===== src/rtl/axi_wr_slave_endpoint_pkg.sv =====
// Shared types and widths for the AXI write-slave endpoint.
// Bus widths, queue entry layout, response codes and W FSM states.
package axi_wr_slave_endpoint_pkg;

  localparam int PID_WIDTH     = 4;
  localparam int PADDR_WIDTH   = 32;
  localparam int PLENGTH_WIDTH = 8;
  localparam int PSIZE_WIDTH   = 3;
  localparam int PDATA_WIDTH   = 4;
  localparam int POP_WIDTH     = $clog2(PDATA_WIDTH + 1);

  localparam logic [1:0] RESP_OKAY   = 2'b00;
  localparam logic [1:0] RESP_SLVERR = 2'b10;

  typedef struct packed {
    logic [PID_WIDTH-1:0]     awid;
    logic [PADDR_WIDTH-1:0]   awaddr;
    logic [PLENGTH_WIDTH-1:0] awlen;
    logic [PSIZE_WIDTH-1:0]   awsize;
  } wr_aw_entry_t;

  typedef enum logic [1:0] {
    W_IDLE,
    W_BURST,
    W_RESP
  } w_state_t;

  function automatic logic [POP_WIDTH-1:0] popcount(
    input logic [PDATA_WIDTH-1:0] v
  );
    logic [POP_WIDTH-1:0] n;
    n = '0;
    for (int i = 0; i < PDATA_WIDTH; i++)
      n = n + POP_WIDTH'(v[i]);
    return n;
  endfunction

endpackage


===== src/rtl/axi_wr_slave_endpoint_if.sv =====
// AW/W/B channel bundle between the slave-side FIFOs and the endpoint.
// master drives requests and bready; slave drives readies and B.
interface axi_wr_slave_endpoint_if;
  import axi_wr_slave_endpoint_pkg::*;

  logic                     awvalid;
  logic                     awready;
  logic [PID_WIDTH-1:0]     awid;
  logic [PADDR_WIDTH-1:0]   awaddr;
  logic [PLENGTH_WIDTH-1:0] awlen;
  logic [PSIZE_WIDTH-1:0]   awsize;

  logic                     wvalid;
  logic                     wready;
  logic [PID_WIDTH-1:0]     wid;
  logic [8*PDATA_WIDTH-1:0] wdata;
  logic [PDATA_WIDTH-1:0]   wstrb;
  logic                     wlast;

  logic                     bvalid;
  logic                     bready;
  logic [PID_WIDTH-1:0]     bid;
  logic [1:0]               bresp;

  modport master (
    output awvalid, awid, awaddr, awlen, awsize,
    output wvalid, wid, wdata, wstrb, wlast,
    output bready,
    input  awready, wready, bvalid, bid, bresp
  );

  modport slave (
    input  awvalid, awid, awaddr, awlen, awsize,
    input  wvalid, wid, wdata, wstrb, wlast,
    input  bready,
    output awready, wready, bvalid, bid, bresp
  );

endinterface


===== src/rtl/axi_wr_slave_endpoint_aw_queue.sv =====
// Synchronous FIFO of accepted AW bursts with active-high sync reset.
// Extra pointer bit distinguishes full from empty.
module wr_aw_queue
  import axi_wr_slave_endpoint_pkg::*;
#(
  parameter int DEPTH = 4
) (
  input  logic         clk,
  input  logic         rst,
  input  logic         push,
  input  wr_aw_entry_t din,
  input  logic         pop,
  output logic         full,
  output logic         empty,
  output wr_aw_entry_t head
);

  localparam int AW = $clog2(DEPTH);

  wr_aw_entry_t mem [DEPTH];
  logic [AW:0]  wr_ptr;
  logic [AW:0]  rd_ptr;
  logic         do_push;
  logic         do_pop;

  assign empty = (wr_ptr == rd_ptr);
  assign full  = (wr_ptr[AW] != rd_ptr[AW]) &&
                 (wr_ptr[AW-1:0] == rd_ptr[AW-1:0]);

  assign do_push = push & ~full;
  assign do_pop  = pop & ~empty;
  assign head    = mem[rd_ptr[AW-1:0]];

  always_ff @(posedge clk) begin
    if (rst) begin
      wr_ptr <= '0;
      rd_ptr <= '0;
    end else begin
      if (do_push) wr_ptr <= wr_ptr + 1'b1;
      if (do_pop)  rd_ptr <= rd_ptr + 1'b1;
    end
  end

  always_ff @(posedge clk) begin
    if (do_push) mem[wr_ptr[AW-1:0]] <= din;
  end

endmodule


===== src/rtl/axi_wr_slave_endpoint.sv =====
// AXI write-slave endpoint: queues AW, drains W against the head burst,
// checks ID/length and returns one B per burst, with statistics.
module axi_wr_slave_endpoint
  import axi_wr_slave_endpoint_pkg::*;
#(
  parameter int AWQ_DEPTH = 4,
  parameter int CNT_WIDTH = 16
) (
  input  logic                 clk,
  input  logic                 rst,
  axi_wr_slave_endpoint_if.slave bus,
  output logic [CNT_WIDTH-1:0] burst_cnt,
  output logic [CNT_WIDTH-1:0] err_cnt,
  output logic [CNT_WIDTH-1:0] byte_cnt
);

  localparam int BW = PLENGTH_WIDTH + 1;

  w_state_t       state;
  wr_aw_entry_t   aw_in;
  wr_aw_entry_t   head;
  logic           q_full;
  logic           q_empty;
  logic           aw_push;
  logic           w_fire;
  logic           b_fire;

  logic           wready_q;
  logic           bvalid_q;
  logic [PID_WIDTH-1:0] bid_q;
  logic [1:0]     bresp_q;

  logic [BW-1:0]  beat_cnt;
  logic [BW-1:0]  len_ext;
  logic           err_flag;
  logic           id_err;
  logic           last_err;
  logic           over_err;
  logic           err_next;

  // Readies held low through reset so nothing is accepted mid-reset.
  assign bus.awready = ~q_full & ~rst;
  assign bus.wready  = wready_q;
  assign bus.bvalid  = bvalid_q;
  assign bus.bid     = bid_q;
  assign bus.bresp   = bresp_q;

  assign aw_push = bus.awvalid & bus.awready;
  assign w_fire  = bus.wvalid & wready_q;
  assign b_fire  = bvalid_q & bus.bready;

  assign aw_in.awid   = bus.awid;
  assign aw_in.awaddr = bus.awaddr;
  assign aw_in.awlen  = bus.awlen;
  assign aw_in.awsize = bus.awsize;

  wr_aw_queue #(
    .DEPTH (AWQ_DEPTH)
  ) u_awq (
    .clk   (clk),
    .rst   (rst),
    .push  (aw_push),
    .din   (aw_in),
    .pop   (b_fire),
    .full  (q_full),
    .empty (q_empty),
    .head  (head)
  );

  // Per-beat checks against the head burst; beat_cnt is the beat index.
  assign len_ext  = {1'b0, head.awlen};
  assign id_err   = (bus.wid != head.awid);
  assign last_err = bus.wlast && (beat_cnt != len_ext);
  assign over_err = !bus.wlast && (beat_cnt > len_ext);
  assign err_next = err_flag | id_err | last_err | over_err;

  always_ff @(posedge clk) begin
    if (rst) begin
      state     <= W_IDLE;
      wready_q  <= 1'b0;
      bvalid_q  <= 1'b0;
      bid_q     <= '0;
      bresp_q   <= RESP_OKAY;
      beat_cnt  <= '0;
      err_flag  <= 1'b0;
      burst_cnt <= '0;
      err_cnt   <= '0;
      byte_cnt  <= '0;
    end else begin
      if (w_fire)
        byte_cnt <= byte_cnt +
                    CNT_WIDTH'(popcount(bus.wstrb));
      unique case (state)
        W_IDLE: begin
          if (!q_empty) begin
            state    <= W_BURST;
            wready_q <= 1'b1;
            beat_cnt <= '0;
            err_flag <= 1'b0;
          end
        end
        W_BURST: begin
          if (w_fire) begin
            if (beat_cnt != '1)
              beat_cnt <= beat_cnt + 1'b1;
            err_flag <= err_next;
            if (bus.wlast) begin
              state    <= W_RESP;
              wready_q <= 1'b0;
              bvalid_q <= 1'b1;
              bid_q    <= head.awid;
              bresp_q  <= err_next ? RESP_SLVERR
                                   : RESP_OKAY;
            end
          end
        end
        W_RESP: begin
          if (b_fire) begin
            state     <= W_IDLE;
            bvalid_q  <= 1'b0;
            burst_cnt <= burst_cnt + 1'b1;
            if (bresp_q == RESP_SLVERR &&
                err_cnt != '1)
              err_cnt <= err_cnt + 1'b1;
          end
        end
        default: state <= W_IDLE;
      endcase
    end
  end

  logic unused_bits;
  assign unused_bits = ^{bus.wdata, head.awaddr, head.awsize};

endmodule


===== src/flat_wrapper.sv =====
// flat-port wrapper written by rule: the top's interface ports become plain ports
module axi_wr_slave_endpoint_flat import axi_wr_slave_endpoint_pkg::*;
#(
  parameter int AWQ_DEPTH = 4,
  parameter int CNT_WIDTH = 16
)
  (clk, rst, burst_cnt, err_cnt, byte_cnt, bus_awvalid, bus_awid, bus_awaddr, bus_awlen, bus_awsize, bus_wvalid, bus_wid, bus_wdata, bus_wstrb, bus_wlast, bus_bready, bus_awready, bus_wready, bus_bvalid, bus_bid, bus_bresp);
  axi_wr_slave_endpoint_if bus_i ();
  input  logic clk;
  input  logic rst;
  output logic [CNT_WIDTH-1:0] burst_cnt;
  output logic [CNT_WIDTH-1:0] err_cnt;
  output logic [CNT_WIDTH-1:0] byte_cnt;
  input wire logic [$bits(bus_i.awvalid)-1:0] bus_awvalid;
  input wire logic [$bits(bus_i.awid)-1:0] bus_awid;
  input wire logic [$bits(bus_i.awaddr)-1:0] bus_awaddr;
  input wire logic [$bits(bus_i.awlen)-1:0] bus_awlen;
  input wire logic [$bits(bus_i.awsize)-1:0] bus_awsize;
  input wire logic [$bits(bus_i.wvalid)-1:0] bus_wvalid;
  input wire logic [$bits(bus_i.wid)-1:0] bus_wid;
  input wire logic [$bits(bus_i.wdata)-1:0] bus_wdata;
  input wire logic [$bits(bus_i.wstrb)-1:0] bus_wstrb;
  input wire logic [$bits(bus_i.wlast)-1:0] bus_wlast;
  input wire logic [$bits(bus_i.bready)-1:0] bus_bready;
  output wire logic [$bits(bus_i.awready)-1:0] bus_awready;
  output wire logic [$bits(bus_i.wready)-1:0] bus_wready;
  output wire logic [$bits(bus_i.bvalid)-1:0] bus_bvalid;
  output wire logic [$bits(bus_i.bid)-1:0] bus_bid;
  output wire logic [$bits(bus_i.bresp)-1:0] bus_bresp;
  assign bus_i.awvalid = bus_awvalid;
  assign bus_i.awid = bus_awid;
  assign bus_i.awaddr = bus_awaddr;
  assign bus_i.awlen = bus_awlen;
  assign bus_i.awsize = bus_awsize;
  assign bus_i.wvalid = bus_wvalid;
  assign bus_i.wid = bus_wid;
  assign bus_i.wdata = bus_wdata;
  assign bus_i.wstrb = bus_wstrb;
  assign bus_i.wlast = bus_wlast;
  assign bus_i.bready = bus_bready;
  assign bus_awready = bus_i.awready;
  assign bus_wready = bus_i.wready;
  assign bus_bvalid = bus_i.bvalid;
  assign bus_bid = bus_i.bid;
  assign bus_bresp = bus_i.bresp;
  axi_wr_slave_endpoint #(.AWQ_DEPTH(AWQ_DEPTH), .CNT_WIDTH(CNT_WIDTH)) u_core (.clk(clk), .rst(rst), .bus(bus_i), .burst_cnt(burst_cnt), .err_cnt(err_cnt), .byte_cnt(byte_cnt));
endmodule

===== config.mk =====
export PLATFORM = asap7
export DESIGN_NAME = axi_wr_slave_endpoint_flat
export DESIGN_NICKNAME = d
export VERILOG_FILES = /design/src/rtl/axi_wr_slave_endpoint_pkg.sv /design/src/rtl/axi_wr_slave_endpoint_if.sv /design/src/rtl/axi_wr_slave_endpoint_aw_queue.sv /design/src/rtl/axi_wr_slave_endpoint.sv /design/src/flat_wrapper.sv
export SDC_FILE = /design/constraint.sdc
export NUM_CORES = 1
export LEC_CHECK = 0
export BUFFER_PORTS_ARGS = -buffer_cell BUFx4_ASAP7_75t_R
export CAP_MARGIN = 20
export CORE_MARGIN = 2.5
export CORE_UTILIZATION = 50
export CORNER = BC
export CTS_BUF_LIST = BUFx4_ASAP7_75t_R
export CTS_CLUSTER_SIZE = 8
export DETAILED_ROUTE_END_ITERATION = 10
export PLACE_DENSITY = 0.72
export SETUP_SLACK_MARGIN = 10.0
export SKIP_LAST_GASP = 1
export SYNTH_ARGS = -nofsm -noshare
export SYNTH_HDL_FRONTEND = slang
export SYNTH_SLANG_ARGS = --single-unit

===== constraint.sdc =====
# times in ps, capacitances in fF
create_clock -name clk -period 710 [get_ports clk]
set_clock_uncertainty 10 [all_clocks]
set_input_delay 35.5 -clock clk [delete_from_list [all_inputs] [get_ports clk]]
set_output_delay 35.5 -clock clk [all_outputs]
set_load 0.5 [all_outputs]

===== asap7_excerpts/config.mk =====
# From asap7/config.mk (excerpt)
# The design's config.mk overrides what is set with ?=.
export DONT_USE_CELLS          = *x1p*_ASAP7* *xp*_ASAP7*
export DONT_USE_CELLS          += SDF* ICG*
export IO_PLACER_H             ?= M4
export IO_PLACER_V             ?= M5
export PLACE_DENSITY ?= 0.60
export MIN_ROUTING_LAYER       ?= M2
export MIN_CLK_ROUTING_LAYER   ?= M4
export MAX_ROUTING_LAYER       ?= M7

===== asap7_excerpts/tech.lef =====
# From asap7/lef/asap7_tech_1x_201209.lef (excerpt)
LAYER M1
  TYPE ROUTING ;
  DIRECTION VERTICAL ;
  PITCH 0.036 ;
  WIDTH 0.018 ;
END M1
LAYER M2
  TYPE ROUTING ;
  DIRECTION HORIZONTAL ;
  WIDTH 0.018 ;
  PITCH 0.045 0.036 ;
END M2
LAYER M3
  TYPE ROUTING ;
  DIRECTION VERTICAL ;
  PITCH 0.036 ;
  WIDTH 0.018 ;
END M3
LAYER M4
  TYPE ROUTING ;
  DIRECTION HORIZONTAL ;
  PITCH 0.048 ;
  WIDTH 0.024 ;
END M4
LAYER M5
  TYPE ROUTING ;
  DIRECTION VERTICAL ;
  PITCH 0.048 ;
  WIDTH 0.024 ;
END M5
LAYER M6
  TYPE ROUTING ;
  DIRECTION HORIZONTAL ;
  PITCH 0.064 ;
  WIDTH 0.032 ;
END M6
LAYER M7
  TYPE ROUTING ;
  DIRECTION VERTICAL ;
  PITCH 0.064 ;
  WIDTH 0.032 ;
  TYPE ROUTING ;
  DIRECTION VERTICAL ;
END M7
# From asap7/lef/asap7sc7p5t_28_R_1x_220121a.lef (excerpt)
SITE asap7sc7p5t
  CLASS CORE ;
  SIZE 0.054 BY 0.270 ;
END asap7sc7p5t

===== asap7_excerpts/setRC.tcl =====
# From asap7/setRC.tcl (excerpt)
# Resistance in kohm and capacitance in fF, per um of wire. Final timing uses extracted values instead.
set_layer_rc -layer M2 -resistance 4.62311E-02 -capacitance 1.84542E-01
set_layer_rc -layer M3 -resistance 3.63251E-02 -capacitance 1.53955E-01
set_layer_rc -layer M4 -resistance 2.03083E-02 -capacitance 1.89434E-01
set_layer_rc -layer M5 -resistance 1.93005E-02 -capacitance 1.71593E-01
set_layer_rc -layer M6 -resistance 1.18619E-02 -capacitance 1.76146E-01
set_layer_rc -layer M7 -resistance 1.25311E-02 -capacitance 1.47030E-01
set_wire_rc -signal -resistance 3.23151E-02 -capacitance 1.73323E-01
set_wire_rc -clock -resistance 5.13971E-02 -capacitance 1.44549E-01

===== asap7_excerpts/cells.lib =====
/* Parts of the Liberty data used for synthesis and timing (excerpt, values as in the source). It
   holds, for a selection of cell families, the type with the most total area after synthesis of run
   1. Some cells of the worst setup path after synthesis of run 1 are included. Delay tables are
   given for some arcs of that path. The other tables are samples, cut to their first index points.
   All files have the units and conditions of the first. Everything else is left out. */
/* asap7/lib/NLDM/asap7sc7p5t_OA_RVT_FF_nldm_211120.lib.gz */
library (asap7sc7p5t_OA_RVT_FF_nldm_211120) {
  delay_model : table_lookup;
  capacitive_load_unit (1,ff);
  leakage_power_unit : "1pW";
  time_unit : "1ps";
  voltage_unit : "1V";
  nom_temperature : 0;
  nom_voltage : 0.77;
  operating_conditions (PVT_0P77V_0C) {
    process : 1;
    temperature : 0;
    voltage : 0.77;
  }
  cell (OA21x2_ASAP7_75t_R) {
    area : 0.10206;
    leakage_power () {
      value : 118.393;
    }
    pin (Y) {
      direction : output;
      function : "(A1 * B) + (A2 * B)";
    }
    pin (A1) {
      direction : input;
      capacitance : 0.618357;
    }
    pin (A2) {
      direction : input;
      capacitance : 0.64849;
    }
    pin (B) {
      direction : input;
      capacitance : 0.636321;
    }
  }
}
/* asap7/lib/NLDM/asap7sc7p5t_SIMPLE_RVT_FF_nldm_211120.lib.gz */
library (asap7sc7p5t_SIMPLE_RVT_FF_nldm_250407) {
  lu_table_template (delay_template_7x7) {
    variable_1 : input_net_transition;
    variable_2 : total_output_net_capacitance;
  }
  power_lut_template (power_template_7x7) {
    variable_1 : input_transition_time;
    variable_2 : total_output_net_capacitance;
  }
  cell (NAND2x1_ASAP7_75t_R) {
    area : 0.08748;
    cell_leakage_power : 73.0228;
    leakage_power () {
      value : 73.0228;
    }
    pin (Y) {
      direction : output;
      function : "(!A) + (!B)";
      internal_power () {
        related_pin : "B";
        rise_power (power_template_7x7) {
          index_1 ("5, 10");
          index_2 ("0.72, 1.44, 2.88");
          values ( \
            "0.258992, 0.283162, 0.305277", \
            "0.236216, 0.257186, 0.281577" \
          );
        }
      }
    }
    pin (A) {
      direction : input;
      capacitance : 1.07898;
    }
    pin (B) {
      direction : input;
      capacitance : 1.08055;
    }
  }
  cell (OR2x2_ASAP7_75t_R) {
    area : 0.08748;
    pin (Y) {
      direction : output;
      function : "(A) + (B)";
      timing () {
        related_pin : "B";
        timing_sense : positive_unate;
        timing_type : combinational;
        cell_fall (delay_template_7x7) {
          index_1 ("5, 10, 20, 40, 80, 160, 320");
          index_2 ("1.44, 2.88, 5.76, 11.52, 23.04, 46.08, 92.16");
          values ( \
            "16.225, 18.6723, 22.7741, 29.9902, 43.6245, 70.4818, 124.008", \
            "17.7157, 20.1673, 24.2669, 31.485, 45.1278, 71.9987, 125.53", \
            "20.7449, 23.1828, 27.2918, 34.5244, 48.1613, 75.0262, 128.562", \
            "25.3558, 27.8826, 32.067, 39.4018, 53.0628, 79.912, 133.431", \
            "31.7211, 34.3749, 38.662, 46.0449, 59.873, 86.7579, 140.292", \
            "40.5492, 43.4688, 47.965, 55.4839, 69.2089, 96.2105, 149.902", \
            "53.1257, 56.3535, 61.3534, 69.1992, 83.0302, 109.82, 163.451" \
          );
        }
      }
    }
    pin (A) {
      direction : input;
      capacitance : 0.574119;
    }
    pin (B) {
      direction : input;
      capacitance : 0.572042;
    }
  }
  cell (XOR2x2_ASAP7_75t_R) {
    area : 0.16038;
    pin (Y) {
      direction : output;
      function : "(A * !B) + (!A * B)";
      timing () {
        related_pin : "B";
        timing_sense : non_unate;
        timing_type : combinational;
        cell_rise (delay_template_7x7) {
          index_1 ("5, 10, 20, 40, 80, 160, 320");
          index_2 ("1.44, 2.88, 5.76, 11.52, 23.04, 46.08, 92.16");
          values ( \
            "23.7563, 26.3745, 30.8549, 38.8895, 54.2573, 84.6917, 145.422", \
            "25.3921, 28.0178, 32.4869, 40.5247, 55.8974, 86.3347, 147.082", \
            "28.3523, 30.9757, 35.4471, 43.4804, 58.8523, 89.293, 150.045", \
            "32.7811, 35.3928, 39.8584, 47.8967, 63.2699, 93.7107, 154.458", \
            "39.2371, 41.8523, 46.3264, 54.3679, 69.7531, 100.177, 160.907", \
            "48.7828, 51.403, 55.8866, 63.9474, 79.327, 109.777, 170.522", \
            "63.5591, 66.2051, 70.6985, 78.7952, 94.2042, 124.651, 185.44" \
          );
        }
      }
    }
    pin (A) {
      direction : input;
      capacitance : 0.995826;
    }
    pin (B) {
      direction : input;
      capacitance : 1.08174;
    }
  }
}
/* asap7/lib/NLDM/asap7sc7p5t_SEQ_RVT_FF_nldm_220123.lib */
library (asap7sc7p5t_SEQ_RVT_FF_nldm_220123) {
  power_lut_template (passive_power_template_7x1) {
    variable_1 : input_transition_time;
  }
  cell (DFFHQNx1_ASAP7_75t_R) {
    area : 0.2916;
    leakage_power () {
      value : 150.698;
    }
    pin (QN) {
      direction : output;
      function : "IQN";
    }
    pin (CLK) {
      direction : input;
      capacitance : 0.52201;
      internal_power () {
        when : "(!D * !QN)";
        fall_power (passive_power_template_7x1) {
          index_1 ("5, 10");
          values ( \
            "0.729938, 0.724046" \
          );
        }
      }
    }
    pin (D) {
      direction : input;
      capacitance : 0.62135;
    }
    ff (IQN,IQNN) {
      clocked_on : "CLK";
      next_state : "!D";
    }
  }
}

Cells and area after synthesis of run 1, for the excerpt's cell types
cells by type
  library cell                   number  area (µm²)
  DFFHQNx1                       123     35.867
  NAND2x1                        74      6.474
  OA21x2                         42      4.287
  OR2x2                          25      2.187
  XOR2x2                         12      1.925
  types not in the excerpt (29)  421     38.185
  total                          697     88.923

Cell delays on the worst setup path before layout of run 1
Ideal clock, no wire load.

start of the path
  path kind = input to register
  input arrival = 35.5 ps

arc by arc
  library cell  pins      edges         input transition (ps)  fanout  load (fF)  arc delay (ps)  arrival at the output (ps)
  XOR2x2        B -> Y    fall -> rise  0.0                    1       1.65       22.5            58.0
  FAx1          CI -> SN  rise -> fall  9.6                    3       2.41       48.9            106.9
  OR2x2         B -> Y    fall -> fall  40.3                   2       1.76       26.0            132.8
  MAJx2         C -> Y    fall -> fall  9.8                    1       1.08       20.1            153.0
  MAJx2         C -> Y    fall -> fall  8.0                    7       4.48       25.2            178.2
  OR5x1         D -> Y    fall -> fall  16.6                   1       0.58       32.4            210.6
  BUFx2         A -> Y    fall -> fall  10.8                   9       8.77       24.9            235.5
  XNOR2x2       B -> Y    fall -> rise  24.5                   1       0.58       23.8            259.3
  AND2x2        B -> Y    rise -> rise  6.8                    1       0.62       13.7            273.0

end of the path
  arrival = 273.0 ps
  required time = 685.0 ps
  path slack = 412.0 ps

==> results of run 1 <==
==> worst min-delay path, delay by kind of cell <==
family | cells | cell delay [ps]
buffers and inverters | 2 | 35
AO/OA/AOI/OAI | 1 | 8
==> stage by stage <==
stage	std cells	setup WS, ps	instance area (µm²)	hold slack (ps)
final	895	396	103	2.74
after global routing	895	389	103	0.000673
after CTS	889	398	102	0.848
after detailed placement	843	371	98.0	26.6
after global placement	841	327	97.6	26.3
after floorplan	697	412	88.9	25.4
==> area by class of cell <==
cell class	count	area, µm²
clock buffers	17	1.74
well taps	96	2.80
fillers	914	69.5
tie cells	1	0.0437
flip-flops and latches	123	35.9
multi-input cells	443	46.3
inverters	96	4.20
repair buffers	104	10.2
clock inverters	15	1.43
==> kinds of logic (layout without fill, tap and decap cells) <==
group / Yosys count / count (layout)
other: 1 / 1
DFF: 123 / 123
and+or+nand+nor: 250 / 250
AOI/OAI and AO/OA: 156 / 156
buffers and inverters: 130 / 232
xor gates and xnor gates: 31 / 31
adders and majority gates: 6 / 6
==> how the worst min path moves through the flow <==
stage | to | cells after the start | from
finish | u_core.beat_cnt[1] | 3 | rst
global route | u_core.u_awq.mem[1][3] | 3 | bus_awlen[0]
CTS | u_core.beat_cnt[1] | 3 | rst
detailed placement | u_core.err_cnt[15] | 1 | u_core.err_cnt[15]
global placement | u_core.err_cnt[15] | 1 | u_core.err_cnt[15]
floorplan | u_core.err_cnt[15] | 1 | u_core.err_cnt[15]
==> where the power goes <==
part / internal, mW / switching (mW) / leakage [nW]
Clock: 0.0688 / 0.110 / 2.17
Combinational: 0.0561 / 0.0425 / 46.3
Sequential: 0.294 / 0.0153 / 19.4
Total: 0.419 / 0.167 / 67.9
==> Yosys cell counts (all sizes together) <==
cell and n:
BUF 34, AO31 1, OR2 25, OA211 27, NOR3 4, TIELO 1
AO22 1, AOI21 10, DFFHQN 123, OA31 3, AND2 25, OAI22 2
AND3 36, AO211 2, AO221 2, NAND2 74, OR5 13, OR4 11
XNOR2 19, XOR2 12, OA22 1, OR3 32, MAJ 4, NAND3 2
AO21 39, AO222 1, OAI21 25, OA21 42, FA 2, INV 96
NOR2 12, AND4 16
==> registers in the layout (all words and copies together), names as in the netlist, named ones only <==
name and count:
u_core.u_awq.mem 48, u_core.burst_cnt 16, u_core.byte_cnt 16, u_core.err_cnt 16
u_core.beat_cnt 9, u_core.bus.bid 4, u_core.u_awq.rd_ptr 3, u_core.u_awq.wr_ptr 3
u_core.state 2, u_core.bus.bresp 1, u_core.bus.bvalid 1, u_core.bus.wready 1
u_core.err_flag 1
==> layer usage <==
metal / wire length (µm) / part of all wire [%] / GRT usage (%) / up-vias
M1: - / - / - / 2514
M2: 740 / 42 / 15.0 / 3309
M3: 847 / 48 / 12.3 / 302
M4: 141 / 8.0 / 2.13 / 56
M5: 34 / 1.9 / 1.46 / 0
M6: 0 / 0 / 0 / 0
M7: 0 / 0 / 0 / -
==> results.py, run 1 <==
metrics = {
    "status": {
        "outcome": "completed",
    },
    "drt": {
        "drc": 0,
        "drt-initial-drc-count": 117,
        "route.detailed.wl_per_inst_um": 1.97,
        "drtPass1Iterations": 4,
        "ant_nets": 0,
        "avgViaCountPerCell": 6.91,
        "num_vias": 6181,
        "totalWireLength_mm": 1.76,
    },
    "floorplanning": {
        "initial_core_util_pct": 51.7,
        "die_height_um": 18.3,
        "rows": 48,
        "ioPinCount": 150,
        "dieArea_um2": 336,
        "die_w_um": 18.3,
        "core_region_area_um2": 172,
    },
    "clock_tree": {
        "ctsResizeCount": 0,
        "cts_setup_buffers": 0,
        "htreeDepth": 4,
        "clk_latency_ps": 55,
        "clock-sinks": 123,
        "tritoncts": "built",
        "numCtsBuffers": 17,
        "clockBufferDepth": 2,
        "clkTransAtPathRegs_ps": 18,
        "ctsHoldBuffers": 14,
        "cts_root_buf": "BUFx4",
    },
    "global_routing": {
        "grt_pass1_wl_mm": 2.85,
        "gr-total-overflow": 0,
        "grt_pass1_vias": 5717,
        "grt_max_degree": 63,
        "gr-usage-all-layers_pct": 6.36,
    },
    "logic_synthesis": {
        "yosysUniqueCellTypes": 34,
        "syn-num-nets": 792,
        "synth_area_leader_cell": "DFFHQNx1",
        "synth_compound_area_share_pct": 19.5,
        "synth_comb_area_leader": "simple AND/OR/NAND/NOR gates",
        "synthTopCellsByArea": "DFFHQNx1 40%, NAND2x1 7.3%, OA21x2 4.8%",
        "synth_top_area_share_pct": 40.3,
        "avgSynthCellArea_um2": 0.128,
        "ys_ff_latch": 123,
        "synth-seq-area-share_pct": 40.3,
        "ys_warn_count": 1,
        "synth_cells": 697,
        "syn_area_um2": 88.9,
        "yosys.area_share.simple_pct": 26.0,
        "synth_xor_area_share_pct": 5.61,
        "synth_fa_ha_area_share_pct": 1.05,
    },
    "worst_setup_path": {
        "cp-endpoint": "u_core.burst_cnt[15]",
        "worst_ep_arrival_time_ps": 350,
        "crit_start": "u_core.state[0]",
        "max_stage_delay_ps": 51,
        "path_cells": "INVx1, OR5x1, OR5x1, OR5x1, OR5x1, OAI21x1, AND3x2",
        "crit_fanout": 6,
        "cpMostUsedCell": "OR5x1",
        "critPathCaptureType": "flop",
        "critical_path_class": "flop to flop",
        "reg2reg_slack_ps": 396,
        "required_ps": 746,
        "crit_slowest_cell": "DFFHQNx1",
        "timing.rr.start": "u_core.state[0]",
        "cp_top_family": "simple AND/OR/NAND/NOR gates",
        "cp-start-kind": "flop",
        "cp.depth": 7,
        "cp.buffers_inverters": 1,
        "worstRegToRegCells": 7,
        "r2r_end": "u_core.burst_cnt[15]",
    },
    "timing": {
        "setup_viol": 0,
        "maxSlewHeadroom_pct": 45.7,
        "slew_violations": 0,
        "worstMarginPinSlew_ps": 174,
        "tns_ps": 0,
        "fin_crit_sh_pct": 44.3,
        "finalCriticalPeriod_ps": 314,
        "rsz0062_at_grt": "false",
        "hold_viol_final": 0,
        "clock.fmax_mhz": 3180,
    },
    "final_layout": {
        "diodes": 0,
        "area_delta_synth_final_pct": 15.4,
        "fin_nets": 881,
        "final_util_pct": 59.6,
        "drive_gt1_share_pct": 37.3,
        "final_cell_mix": "123 x DFFHQNx1, 98 x BUFx4, 96 x INVx1",
        "final_common_cell": "DFFHQNx1",
    },
    "placement": {
        "gp_congestion": 0.535,
        "dp_hpwl_mm": 1.31,
        "io_buffers": 81,
    },
    "power_and_ir_drop": {
        "power_density_nw_per_um2": 5710,
        "peakVddDrop_v": 0.00173,
        "p_total_uw": 586,
        "p_leak_nw": 67.9,
    },
    "run": {
        "drv_cap": 0,
    },
    "hold_path": {
        "hp-class": "input pin to flop",
    },
}
Note: power is estimated with default switching activity, not from simulation.
==> run 2, diff against run 1 <==
Clock period 710 ps to 325 ps, I/O delays scaled along.
==> run 2 against run 1 <==
Non-clock buffer count is 41 higher. Count of clock-buffer cells in the layout grew 1. Hold slack gained 1.6 ps. Core utilization increased by 1.5 points. Flip-flop and latch count is the same. Worst setup slack lost 370 ps. Total power rose by 120%. Routed wire length fell by 0.23%. Final area up 2.5%. Clock power is 110% higher. Die area unchanged.
==> results.py, run 2 (synthesized netlist as in run 1, its figures left out) <==
metrics = {
    "worst_setup_path": {
        "crit_fanout": 6,
        "crit_start": "u_core.state[0]",
        "critPathCaptureType": "flop",
        "worst_ep_arrival_time_ps": 338,
        "timing.rr.start": "u_core.state[0]",
        "critical_path_class": "flop to flop",
        "required_ps": 362,
        "cp-start-kind": "flop",
    },
    "drt": {
        "ant_nets": 0,
        "drt-initial-drc-count": 88,
        "route.detailed.wl_per_inst_um": 1.88,
        "drtPass1Iterations": 4,
        "drc": 0,
        "avgViaCountPerCell": 6.81,
        "num_vias": 6377,
        "totalWireLength_mm": 1.76,
    },
    "clock_tree": {
        "clock-sinks": 123,
        "clockBufferDepth": 2,
        "numCtsBuffers": 17,
        "clk_latency_ps": 56,
        "cts_root_buf": "BUFx4",
        "tritoncts": "built",
        "htreeDepth": 4,
        "clkTransAtPathRegs_ps": 17,
        "cts_setup_buffers": 0,
    },
    "global_routing": {
        "use_m4_pct": 2.55,
        "gr-total-overflow": 0,
        "use_m2_pct": 14.5,
        "grt_max_degree": 63,
        "grt_pass1_wl_mm": 2.87,
        "top_usage_layer": "M2",
        "gr-usage-all-layers_pct": 6.37,
        "grt_pass1_vias": 5958,
        "m3_usage_pct": 12.6,
    },
    "timing": {
        "clock.fmax_mhz": 3330,
        "finalCriticalPeriod_ps": 301,
        "rsz0062_at_grt": "false",
        "slew_violations": 0,
        "timing.final.ws_setup_ps": 24.4,
        "fin_crit_sh_pct": 92.5,
        "hold_viol_final": 0,
        "maxSlewHeadroom_pct": 57.6,
        "setup_viol": 0,
        "tns_ps": 0,
        "worstMarginPinSlew_ps": 136,
    },
    "final_layout": {
        "final_common_cell": "DFFHQNx1",
        "area_delta_synth_final_pct": 18.3,
        "fin_nets": 922,
        "drive_gt1_share_pct": 40.4,
        "multi_input_area_um2": 46.3,
        "diodes": 0,
        "fill_cells": 894,
        "largest_reg_flops": 48,
        "seq_area_um2": 35.9,
        "stdcell_area_um2": 105,
        "final_cell_mix": "123 x DFFHQNx1, 99 x BUFx4, 96 x INVx1",
    },
    "run": {
        "drv_cap": 0,
    },
    "floorplanning": {
        "core_region_area_um2": 172,
        "initial_core_util_pct": 51.7,
        "dieArea_um2": 336,
        "rows": 48,
        "die_w_um": 18.3,
        "ioPinCount": 150,
        "die_height_um": 18.3,
    },
    "power_and_ir_drop": {
        "p_leak_nw": 69.5,
        "power_density_nw_per_um2": 12200,
        "peakVddDrop_v": 0.00353,
    },
    "hold_path": {
        "hp-class": "input pin to flop",
        "hp-start": "rst",
    },
    "placement": {
        "gp_congestion": 0.531,
        "dp_hpwl_mm": 1.30,
        "place_ws_ps": 22.6,
        "placed_cell_area_um2": 98.3,
        "io_buffers": 81,
    },
    "status": {
        "outcome": "completed",
    },
}
## run 2: what timing repair did
action,in CTS,in global routing
endpoints found under the hold margin,71,0
hold buffers,56,0
resized for setup,0,0
## run 2: power breakdown
group	switching (mW)	internal [mW]	total [mW]
clock network	0.224	0.150	0.374
registers	0.0325	0.642	0.675
logic	0.0987	0.139	0.238
## run 2: path summary, 6_finish.rpt
| path | end | slack [ps] | cells past startpoint |
|---|---|---|---|
| setup / recovery | u_core.burst_cnt[15] | 24 | 7 |
| hold / removal | u_core.beat_cnt[1] | 4 | 4 |
| setup reg to reg | u_core.burst_cnt[15] | 24 | 7 |
| hold reg to reg | u_core.err_cnt[15] | 27 | 1 |
## run 2: cell type report
type                            count  share of cell area [%]
Timing Repair Buffer              145                    12.5
Tie cell                            1                  0.0416
Multi-Input combinational cell    443                    44.1
Sequential cell                   123                    34.1
Clock inverter                     14                   0.943
Clock buffer                       18                    1.75
Inverter                           96                    3.99
Tap cell                           96                    2.66
## run 2: stage by stage
| step | power, mW | hold slack, ps | util, % | cells |
|---|---|---|---|---|
| floorplan | 0.876 | 9.85 | - | 697 |
| global placement | 0.905 | 26.3 | 57.1 | 848 |
| detailed placement | 0.908 | 26.4 | 57.1 | 848 |
| CTS | 1.29 | 2.66 | 61.1 | 936 |
| global route | 1.32 | 2.28 | 61.1 | 936 |
| finish | 1.29 | 4.39 | 61.1 | 936 |
## run 2: critical path, stage by stage, from the launching register on
cell,delay [ps]
DFFHQNx1,51
INVx1,21
OR5x1,43
OR5x1,39
OR5x1,48
OR5x1,47
OAI21x1,12
AND3x2,21
## run 2: layer usage
layer	vias up	wire length, µm
M1	2595	-
M2	3388	708
M3	344	850
M4	50	170
M5	0	28
M6	0	0
M7	-	0
==> run 3, diff against run 2 <==
Settings changed: HOLD_SLACK_MARGIN set to 5.0.
==> run 3 against run 2 <==
Final area rose by 0.48%. Clock power about the same. Worst setup slack better by 0.93 ps. Total power grew 0.21%. Hold slack improved by 4.3 ps. Critical path type unchanged. Critical endpoint unchanged.
==> results.py, run 3 (synthesized netlist as in run 1, its figures left out) <==
metrics = {
    "status": {
        "outcome": "completed",
    },
    "final_layout": {
        "seq_area_um2": 35.9,
        "stdcell_area_um2": 106,
        "multi_input_area_um2": 46.3,
        "final_cell_mix": "123 x DFFHQNx1, 99 x BUFx4, 96 x INVx1",
        "final_cells": 943,
        "final_util_pct": 61.4,
        "largest_reg_flops": 48,
        "diodes": 0,
        "final_common_cell": "DFFHQNx1",
        "area_delta_synth_final_pct": 18.9,
        "fin_nets": 929,
        "fill_cells": 897,
        "drive_gt1_share_pct": 40.9,
    },
    "power_and_ir_drop": {
        "pwr-share-seq_pct": 52.3,
        "intPower_uw": 934,
        "comb_power_share_pct": 18.6,
        "p_leak_nw": 69.9,
        "p_switching_uw": 356,
        "power_density_nw_per_um2": 12200,
        "swShare_pct": 27.6,
        "p_total_mw": 1.29,
        "peakVddDrop_v": 0.00353,
        "p_clk_share_pct": 29.0,
    },
    "global_routing": {
        "grt_pass1_vias": 6006,
        "gr-total-overflow": 0,
        "gr-usage-all-layers_pct": 6.42,
        "grt_pass1_wl_mm": 2.89,
        "grt_max_degree": 63,
    },
    "timing": {
        "timing.final.ws_setup_ps": 25.4,
        "fin_crit_sh_pct": 92.2,
        "hold_viol_final": 0,
        "setup_viol": 0,
        "worstMarginPinSlew_ps": 136,
        "hold_ws_ps": 8.70,
        "clock.fmax_mhz": 3340,
        "rsz0062_at_grt": "false",
        "slew_violations": 0,
        "maxSlewHeadroom_pct": 57.5,
        "finalCriticalPeriod_ps": 300,
        "tns_ps": 0,
    },
    "drt": {
        "ant_nets": 0,
        "num_vias": 6372,
        "drc": 0,
        "totalWireLength_mm": 1.77,
        "drtPass1Iterations": 4,
        "drt-initial-drc-count": 88,
        "route.detailed.wl_per_inst_um": 1.88,
        "avgViaCountPerCell": 6.76,
    },
    "placement": {
        "io_buffers": 81,
        "dp_hpwl_mm": 1.30,
        "place_ws_ps": 22.6,
        "dp_cells": 848,
        "placed_cell_area_um2": 98.3,
        "gp_congestion": 0.531,
    },
    "worst_setup_path": {
        "crit_fanout": 6,
        "crit_slowest_cell": "DFFHQNx1",
        "critical_path_class": "flop to flop",
        "cp_top_family": "simple AND/OR/NAND/NOR gates",
        "cpMostUsedCell": "OR5x1",
        "worstRegToRegCells": 7,
        "max_stage_delay_ps": 51,
        "cp.buffers_inverters": 1,
        "cp-start-kind": "flop",
        "critPathCaptureType": "flop",
        "cp.depth": 7,
        "worst_ep_arrival_time_ps": 337,
        "required_ps": 362,
        "path_cells": "INVx1, OR5x1, OR5x1, OR5x1, OR5x1, OAI21x1, AND3x2",
    },
    "clock_tree": {
        "cts_root_buf": "BUFx4",
        "numCtsBuffers": 17,
        "clock-sinks": 123,
        "ctsResizeCount": 0,
        "clkTransAtPathRegs_ps": 17,
        "tritoncts": "built",
        "clk_latency_ps": 55,
        "cts_setup_buffers": 0,
        "htreeDepth": 4,
        "clockBufferDepth": 2,
    },
    "hold_path": {
        "hold_depth": 4,
        "hp-class": "input pin to flop",
    },
    "floorplanning": {
        "ioPinCount": 150,
        "core_region_area_um2": 172,
        "rows": 48,
        "die_height_um": 18.3,
        "initial_core_util_pct": 51.7,
        "dieArea_um2": 336,
        "die_w_um": 18.3,
    },
    "run": {
        "drv_cap": 0,
    },
}
## run 3: changes by cell type in the layout (fill, tap and decap cells not counted)
cell / delta
BUFx2: +7
## run 3: worst register-to-register path, stage delays in order, from the launching register on
cell and delay, ps:
DFFHQNx1 51, INVx1 21, OR5x1 43, OR5x1 40, OR5x1 48, OR5x1 47
OAI21x1 12, AND3x2 21
## run 3: path summary, 6_finish.rpt
kind                       from                   end  slack, ps
min                   bus_wlast       u_core.err_flag          9
min reg2reg  u_core.err_cnt[15]    u_core.err_cnt[15]         27
max             u_core.state[0]  u_core.burst_cnt[15]         25
max reg2reg     u_core.state[0]  u_core.burst_cnt[15]         25
## run 3: final cells by class
| class | count | share of cell area (%) |
|---|---|---|
| multi-input cells | 443 | 43.8 |
| clock inverters | 14 | 0.938 |
| inverters | 96 | 3.97 |
| tie cells | 1 | 0.0414 |
| flip-flops and latches | 123 | 33.9 |
| repair buffers | 152 | 12.9 |
| clock buffers | 18 | 1.74 |
| well taps | 96 | 2.65 |
## run 3: power groups by stage
stage	logic (mW)	registers (mW)	clock network, mW
after floorplan	0.183	0.693	0
after detailed placement	0.212	0.696	0
after global placement	0.210	0.695	0
after global routing	0.252	0.677	0.396
final	0.241	0.675	0.375
after CTS	0.240	0.675	0.379
## run 3: metal layers
metal | routed length (µm) | vias up | track usage (%)
M7 | 0 | - | 0
M4 | 168 | 50 | 2.55
M2 | 711 | 3378 | 14.5
M1 | - | 2609 | -
M3 | 859 | 335 | 12.8
M6 | 0 | 0 | 0
M5 | 29 | 0 | 1.20
## run 3: repair_timing
| action | 4_1_cts | 5_1_grt |
|---|---|---|
| hold endpoints to repair | 74 | 0 |
| setup endpoints to repair | 0 | 0 |
| hold buffers | 63 | 0 |
